### src/rtl/react_sched_pkg.sv
// Shared types and default sizing for the reactive-core scheduler.
package react_sched_pkg;

    localparam int NREQ_DEF    = 4;
    localparam int QUANTUM_DEF = 4;

    typedef enum logic [1:0] {
        ST_IDLE   = 2'd0,
        ST_SWITCH = 2'd1,
        ST_RUN    = 2'd2
    } state_e;

endpackage

### src/rtl/react_sched_rr_pick.sv
// Combinational round-robin picker: lowest-distance requester at or after start.
module rr_pick #(
    parameter int NREQ = 4,
    parameter int IW   = $clog2(NREQ)
) (
    input  logic [NREQ-1:0] req,
    input  logic [IW-1:0]   start,
    output logic            found,
    output logic [IW-1:0]   idx
);

    // Walk farthest-to-nearest so the nearest hit is the one left standing.
    always_comb begin
        found = 1'b0;
        idx   = '0;
        for (int k = NREQ - 1; k >= 0; k--) begin
            int j;
            j = int'(start) + k;
            if (j >= NREQ) begin
                j = j - NREQ;
            end else begin
                j = j;
            end
            if (req[j]) begin
                found = 1'b1;
                idx   = IW'(j);
            end else begin
                found = found;
            end
        end
    end

endmodule

### src/rtl/react_sched.sv
// Time-slices one reactive core among NREQ requesters with a round-robin quantum.
module react_sched
    import react_sched_pkg::*;
#(
    parameter int NREQ    = NREQ_DEF,
    parameter int QUANTUM = QUANTUM_DEF,
    parameter int IW      = $clog2(NREQ),
    parameter int CW      = $clog2(QUANTUM + 1)
) (
    input  logic            clk,
    input  logic            rst,
    input  logic [NREQ-1:0] req,
    input  logic [NREQ-1:0] in_bit,
    input  logic            core_out,
    output logic            core_in,
    output logic            core_rst,
    output logic [NREQ-1:0] grant,
    output logic            out_valid,
    output logic            out_bit,
    output logic [IW-1:0]   out_id
);

    state_e          state_r, state_n;
    logic [IW-1:0]   id_r, id_n;
    logic [IW-1:0]   ptr_r, ptr_n;
    logic [CW-1:0]   cnt_r, cnt_n;
    logic [IW-1:0]   id_inc_s;
    logic [IW-1:0]   pick_start_s;
    logic [IW-1:0]   pick_idx_s;
    logic            pick_found_s;
    logic [NREQ-1:0] owner_s;
    logic            other_req_s;
    logic            step_s;
    logic [NREQ-1:0] grant_s;
    logic            core_in_s;
    logic            core_rst_s;

    assign id_inc_s     = (id_r == IW'(NREQ - 1)) ? '0 : id_r + IW'(1);
    assign owner_s      = {{(NREQ-1){1'b0}}, 1'b1} << id_r;
    assign other_req_s  = |(req & ~owner_s);
    // While running, the search starts past the owner so it is considered last.
    assign pick_start_s = (state_r == ST_RUN) ? id_inc_s : ptr_r;

    rr_pick #(.NREQ(NREQ), .IW(IW)) u_pick (
        .req   (req),
        .start (pick_start_s),
        .found (pick_found_s),
        .idx   (pick_idx_s)
    );

    // Next-state and core-facing controls.
    always_comb begin
        state_n    = state_r;
        id_n       = id_r;
        ptr_n      = ptr_r;
        cnt_n      = cnt_r;
        grant_s    = '0;
        core_in_s  = 1'b0;
        core_rst_s = 1'b0;
        step_s     = 1'b0;
        case (state_r)
            ST_IDLE: begin
                if (pick_found_s) begin
                    id_n    = pick_idx_s;
                    state_n = ST_SWITCH;
                end else begin
                    state_n = ST_IDLE;
                end
            end
            ST_SWITCH: begin
                grant_s    = owner_s;
                core_rst_s = 1'b1;
                cnt_n      = '0;
                state_n    = ST_RUN;
            end
            ST_RUN: begin
                grant_s = owner_s;
                if (!req[id_r]) begin
                    ptr_n = id_inc_s;
                    if (pick_found_s) begin
                        id_n    = pick_idx_s;
                        state_n = ST_SWITCH;
                    end else begin
                        state_n = ST_IDLE;
                    end
                end else begin
                    core_in_s = in_bit[id_r];
                    step_s    = 1'b1;
                    if (cnt_r == CW'(QUANTUM - 1)) begin
                        if (other_req_s) begin
                            ptr_n   = id_inc_s;
                            id_n    = pick_idx_s;
                            state_n = ST_SWITCH;
                        end else begin
                            cnt_n = '0;
                        end
                    end else begin
                        cnt_n = cnt_r + CW'(1);
                    end
                end
            end
            default: begin
                state_n = ST_IDLE;
            end
        endcase
    end

    // Scheduler state registers.
    always_ff @(posedge clk or posedge rst) begin
        if (rst) begin
            state_r <= ST_IDLE;
            id_r    <= '0;
            ptr_r   <= '0;
            cnt_r   <= '0;
        end else begin
            state_r <= state_n;
            id_r    <= id_n;
            ptr_r   <= ptr_n;
            cnt_r   <= cnt_n;
        end
    end

    // Capture of each counted core step.
    always_ff @(posedge clk or posedge rst) begin
        if (rst) begin
            out_valid <= 1'b0;
            out_bit   <= 1'b0;
            out_id    <= '0;
        end else begin
            out_valid <= step_s;
            if (step_s) begin
                out_bit <= core_out;
                out_id  <= id_r;
            end
        end
    end

    assign grant    = grant_s;
    assign core_in  = core_in_s;
    assign core_rst = core_rst_s;

endmodule

### config.mk
export PLATFORM = asap7
export DESIGN_NAME = react_sched
export DESIGN_NICKNAME = d
export VERILOG_FILES = /design/src/rtl/react_sched_pkg.sv /design/src/rtl/react_sched_rr_pick.sv /design/src/rtl/react_sched.sv
export SDC_FILE = /design/constraint.sdc
export NUM_CORES = 1
export LEC_CHECK = 0
export BUFFER_PORTS_ARGS = -buffer_cell BUFx2_ASAP7_75t_R
export CORE_ASPECT_RATIO = 0.7
export CORE_MARGIN = 1.2
export CORE_UTILIZATION = 55
export CORNER = TC
export CTS_BUF_LIST = BUFx2_ASAP7_75t_R
export CTS_CLUSTER_DIAMETER = 20
export DETAILED_ROUTE_END_ITERATION = 8
export GPL_TIMING_DRIVEN = 0
export HOLD_SLACK_MARGIN = 5.0
export PLACE_DENSITY = 0.91
export SETUP_SLACK_MARGIN = 5.0
export SKIP_LAST_GASP = 1
export SYNTH_ARGS = -nofsm -noshare
export SYNTH_HDL_FRONTEND = slang
export SYNTH_SLANG_ARGS = --single-unit
### constraint.sdc
# times in ps, capacitances in fF
create_clock -name clk -period 583 [get_ports clk]
set_clock_uncertainty 5 [all_clocks]
set_input_delay 58.3 -clock clk [delete_from_list [all_inputs] [get_ports clk]]
set_output_delay 58.3 -clock clk [all_outputs]
set_load 5 [all_outputs]
# Word level (Yosys, flattened, before mapping)
# Cells that the tools add are included.
# totals
register_bits	13
input_bits	11
output_inout_bits	10
wordCells	100
# classes
n_addsub	9
n_lt_le_gt_ge	9
n_eq_ne	10
n_shift	1
muxes	53
n_bitwise	2
reduce_logical	9
# op_table
operator	count
less-than comparator 32 x 4 -> 1 bit (second input constant)	4
2-to-1 mux 32 bit	4
greater-or-equal comparator 32 x 4 -> 1 bit (second input constant)	3
subtractor 32 x 4 -> 32 bit (second input constant)	3
2-to-1 mux 2 bit	16
2-to-1 mux 1 bit	20
binary-select mux 1 bit (select 2 bit)	6
2-to-1 mux 3 bit	3
AND reduction 3 bit	3
adder 2 x 2 -> 3 bit (second input constant)	2
inequality test 3 bit (second input constant)	2
one-hot mux 2 bit (3 select lines)	1
one-hot mux 3 bit (2 select lines)	1
bitwise AND 4 bit	1
equality test 2 bit (second input constant)	2
2-to-1 mux 4 bit	1
inequality test 2 x 1 -> 1 bit (second input constant)	2
NOT 4 bit	1
one-hot mux 2 bit (2 select lines)	1
nonzero test 2 bit	2
OR reduction 4 bit	1
<< shifter 1 x 2 -> 4 bit (first input constant)	1
subtractor 2 x 3 -> 4 bit (second input constant)	1
adder 2 x 1 -> 3 bit (second input constant)	1
11 further kinds	11

# Logic depth before layout (Yosys ltp)
# Gate-level depths: netlist of run 1.
# logic_depth
word_depth	17
mapped_depth	7

# By module
# From an unflattened synthesis of run 1, not the netlist that was laid out.
# unflattened
cells_unflattened	128
area_unflattened_um2	15.499
# by_module_without_submodules
module	n_inst	cells_each	area_per_inst_um2	seq_area_each_um2
react_sched	1	114	14.216	4.928
rr_pick	1	14	1.283	0.000

# Worst setup path after synthesis of run 1
# No wires, ideal clock.
# synth_timing
path_type	flip-flop to output port
startpoint	register id_r[1]
endpoint	output port core_in
arrival_time_ps	245.1
required_ps	519.7
setup_slack_ps	274.6
stages_incl_launch_ff	7
n_path_buf	1
cell_sequence	DFFASRHQNx1 > BUFx2 > NAND2x1 > OA211x2 > AO211x2 > INVx1 > OA211x2
# synth_via
elab_chain_cells	4
# synth_rtl
element	line	text
start, declared	react_sched.sv:24	logic [IW-1:0] id_r, id_n;
start signal, assigned	react_sched.sv:117	id_r <= id_n;
binary-select mux 1 bit (select 2 bit), on equally long branches	react_sched.sv:87, react_sched.sv:78	
2-to-1 mux 1 bit, on equally long branches	react_sched.sv:87, react_sched.sv:78	
2-to-1 mux 1 bit (*)	react_sched.sv:78	if (!req[id_r]) begin
2-to-1 mux 1 bit (*)	react_sched.sv:61	case (state_r)
end, declared	react_sched.sv:15	output logic core_in,
# Mark *: on every way between the ends. The rest lies on a longest branch, timed or not. The select of a mux whose other input is x is not followed.

# Final worst setup path of run 1
# Same ends and word-level chain as after synthesis.

==> flow_summary.json, run 1 <==
{
  "outcome": "complete, no violations",
  "max_stage_delay_ps": 70,
  "first_pass_iters": 2,
  "cp_slowest_cell": "DFFASRHQNx1",
  "ctsHtreeMaxLevel": 1,
  "die_area_um2": 52.9,
  "startpoint": "id_r[1]$_DFFE_PP0P_",
  "synth.cell_area_um2": 12.9,
  "holdBufCountCts": 0,
  "num_rows": 14,
  "r2r_slack_ps": 277,
  "cts.sinks": 13,
  "power_w": 0.000197,
  "end_kind": "primary output",
  "max_slew.worst_pin.slew_ps": 110,
  "drt_iter0_markers": 50,
  "drc": 0,
  "grt_pass1_wl_um": 428,
  "drtAntennaViolNets": 0,
  "power_frac_clock_pct": 8.0,
  "yosysWarningCount": 1,
  "rsz0062_at_grt": "no",
  "required_ps": 520,
  "grt_overflow": 0,
  "antenna_cells": 0,
  "critPathKind": "reg -> out",
  "die_height_um": 6.46,
  "power.switching_w": 0.0000916,
  "core_area_um2": 21.6,
  "ys_seq_area_share_pct": 38.1,
  "clk_pin_slew_ps": 25,
  "timing.slew.headroom_pct": 65.7,
  "synth.distinct_cells": 24,
  "post_cts_resized": 0,
  "setup-violations-final": 0,
  "nNetsFinal": 151,
  "cp_cell_sequence": "BUFx2 -> NAND2x1 -> OA211x2 -> AO211x2 -> INVx1 -> OA211x2 -> BUFx2",
  "first_global_vias": 940,
  "powerDensity_mw_per_mm2": 12300,
  "grt_usage_pct": 6.36,
  "final-hold-violation-count": 0,
  "fin_crit_ps": 396,
  "crit_arrival_ps": 333,
  "cts_setup_buffers": 0,
  "tns_ps": 0,
  "syn_avg_cell_area_um2": 0.126,
  "port-buffer-count": 20,
  "leakage_nw": 10.8,
  "routedWlPerCell_um": 1.54,
  "comb_power_share_pct": 65.7,
  "dp_hpwl_um": 203,
  "drv_slew": 0,
  "peakVddDrop_mv": 5.76,
  "maxCapViolCount": 0,
  "initial_core_util_pct": 59.8,
  "max_freq_ghz": 2.52,
  "r2r_start": "id_r[1]$_DFFE_PP0P_",
  "clk_latency_ps": 43,
  "critPathLaunchType": "flip-flop",
  "area_delta_synth_final_pct": 23.9,
  "place.gp.congestion": 0.482,
  "grt_max_degree": 14,
  "cts_made_buffers": 3,
  "clockBufferDepth": 2,
  "cts-root-buf": "BUFx2",
  "cts_tree": "built",
  "hp-class": "in -> async",
  "cp_num_buf_inv": 3,
  "ios": 21,
  "dr_total_vias": 1089,
  "drive_above_1_share_pct": 36.0,
  "crit_family": "compound AO/OA/AOI/OAI gates",
  "drt_wl_total_um": 258,
  "period_share_pct": 68.0,
  "swShare_pct": 46.4,
  "pwr-share-seq_pct": 26.3,
  "ys_ff_latch": 13,
  "crit_fanout": 10,
  "cell_internal_pwr_w": 0.000106,
  "drt-vias-per-instance": 6.52,
  "die_w_um": 8.20,
  "syn_inst": 103
}
-- flip-flops by register name (all words and copies together) (netlist names) --
register   count
out_bit        1
out_valid      1
out_id         2
cnt_r          3
ptr_r          2
state_r        2
id_r           2
-- final timing paths --
path,endpoint,cells past startpoint
min in group clk,out_bit$_DFFE_PP0P_,2
setup reg to reg,id_r[0]$_DFFE_PP0P_,6
hold / removal,cnt_r[0]$_DFFE_PP0P_,2
hold reg to reg,cnt_r[2]$_DFFE_PP0P_,1
max in group asynchronous,state_r[0]$_DFFE_PP0P_,2
setup / recovery,core_in,7
-- final cells by class --
cell class | count | area (um2)
clock buffer | 4 | 0.292
buffer | 2 | 0.219
fill | 111 | 5.61
tie | 13 | 0.569
multi-input combinational | 70 | 7.00
timing repair buffer | 20 | 1.46
inverter | 17 | 0.744
tap | 28 | 0.816
sequential | 13 | 4.93
-- metrics by stage --
step | instances | worst slack (ps) | utilization (%) | instance area, um2 | hold WS, ps
after CTS | 167 | 189 | 74.1 | 16.0 | 31.5
after global placement | 163 | 242 | 72.7 | 15.7 | 52.7
after global routing | 167 | 174 | 74.1 | 16.0 | 29.6
after detailed placement | 163 | 239 | 72.7 | 15.7 | 52.7
final | 167 | 187 | 74.1 | 16.0 | 31.6
after floorplan | 115 | 275 | - | 13.5 | 50.6
-- worst register-to-register path: cells and delay by family, from the launching register on --
kind            cells  stage delay [ps]
compound gates      3              105
buf+inv             1               39
flops               1               70
simple gates        2               73
-- power by group through the flow --
stage          clock network (W)  registers (W)  logic, W
6_report               0.0000157      0.0000520  0.000130
5_1_grt                0.0000166      0.0000529  0.000136
4_1_cts                0.0000157      0.0000521  0.000129
3_5_place_dp                   0      0.0000529  0.000129
3_3_place_gp                   0      0.0000525  0.000127
2_1_floorplan                  0      0.0000513  0.000108
-- kinds of logic after synthesis --
kind of cell           Yosys count  synth area share [%]
other                            1                 0.338
AO/OA/AOI/OAI                   31                  26.0
buffers and inverters           19                  7.44
XOR/XNOR                         1                  1.24
flip-flops                      13                  38.1
AND/OR/NAND/NOR                 38                  26.8
-- cells in the final DEF (no fill, tap or decap) --
| cell | count |
|---|---|
| AND2x2 | 3 |
| AND3x1 | 7 |
| AND4x1 | 2 |
| AO211x2 | 1 |
| AO21x1 | 10 |
| AO22x2 | 1 |
| AO32x1 | 2 |
| AOI21x1 | 3 |
| BUFx2 | 25 |
| BUFx6f | 1 |
| DFFASRHQNx1 | 13 |
| INVx1 | 17 |
| NAND2x1 | 8 |
| NOR2x1 | 6 |
| OA211x2 | 4 |
| OA21x2 | 7 |
| OAI21x1 | 3 |
| OR2x2 | 4 |
| OR2x4 | 2 |
| OR3x1 | 4 |
| OR4x1 | 1 |
| OR5x2 | 1 |
| TIEHIx1 | 13 |
| XNOR2x2 | 1 |
-- synthesized netlist by cell type (all sizes together) --
| library cell | n | area, um2 |
|---|---|---|
| AND2 | 3 | 0.262 |
| AND3 | 7 | 0.612 |
| AND4 | 2 | 0.204 |
| AO21 | 10 | 0.875 |
| AO211 | 1 | 0.233 |
| AO22 | 1 | 0.146 |
| AO32 | 2 | 0.233 |
| AOI21 | 3 | 0.350 |
| BUF | 2 | 0.219 |
| DFFASRHQN | 13 | 4.93 |
| INV | 17 | 0.744 |
| NAND2 | 8 | 0.700 |
| NOR2 | 6 | 0.525 |
| OA21 | 7 | 0.714 |
| OA211 | 4 | 0.467 |
| OAI21 | 3 | 0.350 |
| OR2 | 6 | 0.583 |
| OR3 | 4 | 0.350 |
| OR4 | 1 | 0.102 |
| OR5 | 1 | 0.131 |
| TIEHI | 1 | 0.0437 |
| XNOR2 | 1 | 0.160 |
-- layer usage --
layer,wire (um),up-vias,GRT usage [%]
M4,45,8,3.94
M5,7,0,2.29
M1,-,408,-
M6,0,0,0
M2,88,574,13.2
M3,117,99,12.0
M7,0,-,0
(Power assumes the default switching activity.)
==> run 2, diff against run 1 <==
--- a/config.mk
+++ b/config.mk
@@ -8,14 +8,14 @@
 export BUFFER_PORTS_ARGS = -buffer_cell BUFx2_ASAP7_75t_R
 export CORE_ASPECT_RATIO = 0.7
 export CORE_MARGIN = 1.2
-export CORE_UTILIZATION = 55
+export CORE_UTILIZATION = 51
 export CORNER = TC
 export CTS_BUF_LIST = BUFx2_ASAP7_75t_R
 export CTS_CLUSTER_DIAMETER = 20
 export DETAILED_ROUTE_END_ITERATION = 8
 export GPL_TIMING_DRIVEN = 0
 export HOLD_SLACK_MARGIN = 5.0
-export PLACE_DENSITY = 0.91
+export PLACE_DENSITY = 0.89
 export SETUP_SLACK_MARGIN = 5.0
 export SKIP_LAST_GASP = 1
 export SYNTH_ARGS = -nofsm -noshare
==> constraint.sdc (replaced) <==
# times in ps, capacitances in fF
create_clock -name clk -period 340 [get_ports clk]
set_clock_uncertainty 5 [all_clocks]
set_input_delay 34 -clock clk [delete_from_list [all_inputs] [get_ports clk]]
set_output_delay 34 -clock clk [all_outputs]
set_load 5 [all_outputs]
==> run 2 against run 1 <==
  * First-iteration DRC count decreased by 64%
  * Sequential power grew 72%
  * Worst setup slack worse by 170 ps
  * Clock-buffer cell count is the same
  * Sequential share of layout area shrank 2.1 points
  * Core utilization is 2.5 points lower
  * Highest routed layer unchanged
==> flow_summary.json, run 2 (same netlist as run 1, synthesis figures left out) <==
{
  "tns_ps": 0,
  "drt_wl_total_um": 284,
  "fin_crit_ps": 326,
  "max_slew.worst_pin.slew_ps": 111,
  "swShare_pct": 44.9,
  "die_area_um2": 55.7,
  "crit_fanout": 8,
  "fin_area_um2": 17.2,
  "seqCellArea_um2": 4.93,
  "setup_ws_ps": 14.4,
  "drive_above_1_share_pct": 42.7,
  "max_freq_ghz": 3.07,
  "drtAntennaViolNets": 0,
  "hp-class": "in -> async",
  "crit_arrival_ps": 287,
  "powerDensity_mw_per_mm2": 21600,
  "ios": 21,
  "antenna_cells": 0,
  "cts-root-buf": "BUFx2",
  "nNetsFinal": 162,
  "leakage_nw": 12.4,
  "dr_total_vias": 1128,
  "cts.sinks": 13,
  "power_w": 0.000371,
  "top_register": "cnt_r",
  "area_delta_synth_final_pct": 33.0,
  "r2r_slack_ps": 34,
  "layout_commonest_cell": "BUFx2",
  "routedWlPerCell_um": 1.58,
  "core_area_um2": 24.1,
  "clk_latency_ps": 42,
  "ctsHtreeMaxLevel": 1,
  "dpl_cell_area_um2": 15.8,
  "die_height_um": 6.61,
  "first_pass_iters": 2,
  "grt_max_degree": 14,
  "num_rows": 15,
  "dp_hpwl_um": 195,
  "initial_core_util_pct": 53.8,
  "grt_overflow": 0,
  "power.switching_w": 0.000167,
  "end_kind": "primary output",
  "largest_register_ffs": 3,
  "num-fill-cells": 109,
  "port-buffer-count": 20,
  "cts_made_buffers": 3,
  "drt-vias-per-instance": 6.27,
  "power_frac_clock_pct": 7.3,
  "drv_slew": 0,
  "period_share_pct": 95.8,
  "r2r-end": "id_r[1]$_DFFE_PP0P_",
  "die_w_um": 8.42,
  "first_global_vias": 1010,
  "final-hold-violation-count": 0,
  "critPathKind": "reg -> out",
  "r2r_start": "id_r[1]$_DFFE_PP0P_",
  "r2r_cells": 7,
  "multi_input_area_um2": 7.06,
  "rsz0062_at_grt": "no",
  "hold_slack_ps": 7.77,
  "pwr-share-seq_pct": 24.2,
  "clockBufferDepth": 2,
  "maxCapViolCount": 0,
  "grt_usage_pct": 6.52,
  "cell_internal_pwr_w": 0.000204,
  "timing.slew.headroom_pct": 65.4,
  "final_cell_mix": "BUFx2 (25), INVx1 (15), DFFASRHQNx1 (13), TIEHIx1 (13)",
  "clk_pin_slew_ps": 25,
  "drt_iter0_markers": 18,
  "grt_pass1_wl_um": 449,
  "comb_power_share_pct": 68.6,
  "outcome": "complete, no violations",
  "drc": 0,
  "peakVddDrop_mv": 4.19,
  "setup-violations-final": 0,
  "critPathLaunchType": "flip-flop",
  "cts_tree": "built",
  "place.gp.congestion": 0.492,
  "post-place-ws_ps": 21.5,
  "required_ps": 301
}
run 2: cell types whose count changed in the layout (fill, tap and decap cells not counted):
cell     delta
INVx2       +1
NAND2x2     +1
BUFx6f      +1
INVx1       -2
INVx3       +1
NAND2x1     -1
BUFx3      +10
run 2: through the flow:
stage | instances | util, %
global route | 180 | 71.5
CTS | 171 | 68.0
global placement | 165 | 65.6
floorplan | 115 | -
finish | 180 | 71.5
detailed placement | 165 | 65.6
run 2: power groups by stage:
stage	combinational, W	clock, W	sequential [W]
final	0.000254	0.0000270	0.0000896
after global routing	0.000265	0.0000288	0.0000912
after CTS	0.000229	0.0000271	0.0000892
after detailed placement	0.000220	0	0.0000903
after global placement	0.000217	0	0.0000901
after floorplan	0.000186	0	0.0000879
run 2: layout make-up:
cell class / instances / area share (%)
Tap cell: 30 / 5.08
Clock buffer: 4 / 1.69
Inverter: 17 / 4.58
Timing Repair Buffer: 31 / 14.0
Sequential cell: 13 / 28.6
Buffer: 2 / 1.69
Multi-Input combinational cell: 70 / 41.0
Tie cell: 13 / 3.31
run 2: critical path, cell delays in order (launching register included):
cell         delay (ps)
DFFASRHQNx1          63
BUFx6f               26
INVx3                15
OA211x2              31
AO211x2              28
INVx2                11
OA211x2              38
BUFx2                28
run 2: how the worst max path moves through the flow:
stage,start,to,depth (start not counted)
6_report,id_r[0]$_DFFE_PP0P_,core_in,7
5_1_grt,id_r[0]$_DFFE_PP0P_,core_in,7
3_5_place_dp,state_r[0]$_DFFE_PP0P_,core_in,5
4_1_cts,id_r[0]$_DFFE_PP0P_,core_in,7
2_1_floorplan,id_r[1]$_DFFE_PP0P_,id_r[1]$_DFFE_PP0P_,6
3_3_place_gp,state_r[0]$_DFFE_PP0P_,core_in,5
run 2: timing repair:
| action | in CTS | in global routing |
|---|---|---|
| resized for setup | 4 | 2 |
| setup buffers | 2 | 8 |
| hold endpoints to repair | 0 | 1 |
| hold buffers | 0 | 1 |
| pin swaps | 0 | 1 |
| setup endpoints to repair | 1 | 1 |
run 2: layer usage:
metal / GRT usage (%) / up-vias / wire [um]
M1: - / 430 / -
M2: 12.8 / 619 / 97
M3: 12.9 / 72 / 138
M4: 3.79 / 7 / 40
M5: 2.50 / 0 / 7
M6: 0 / 0 / 0
M7: 0 / - / 0
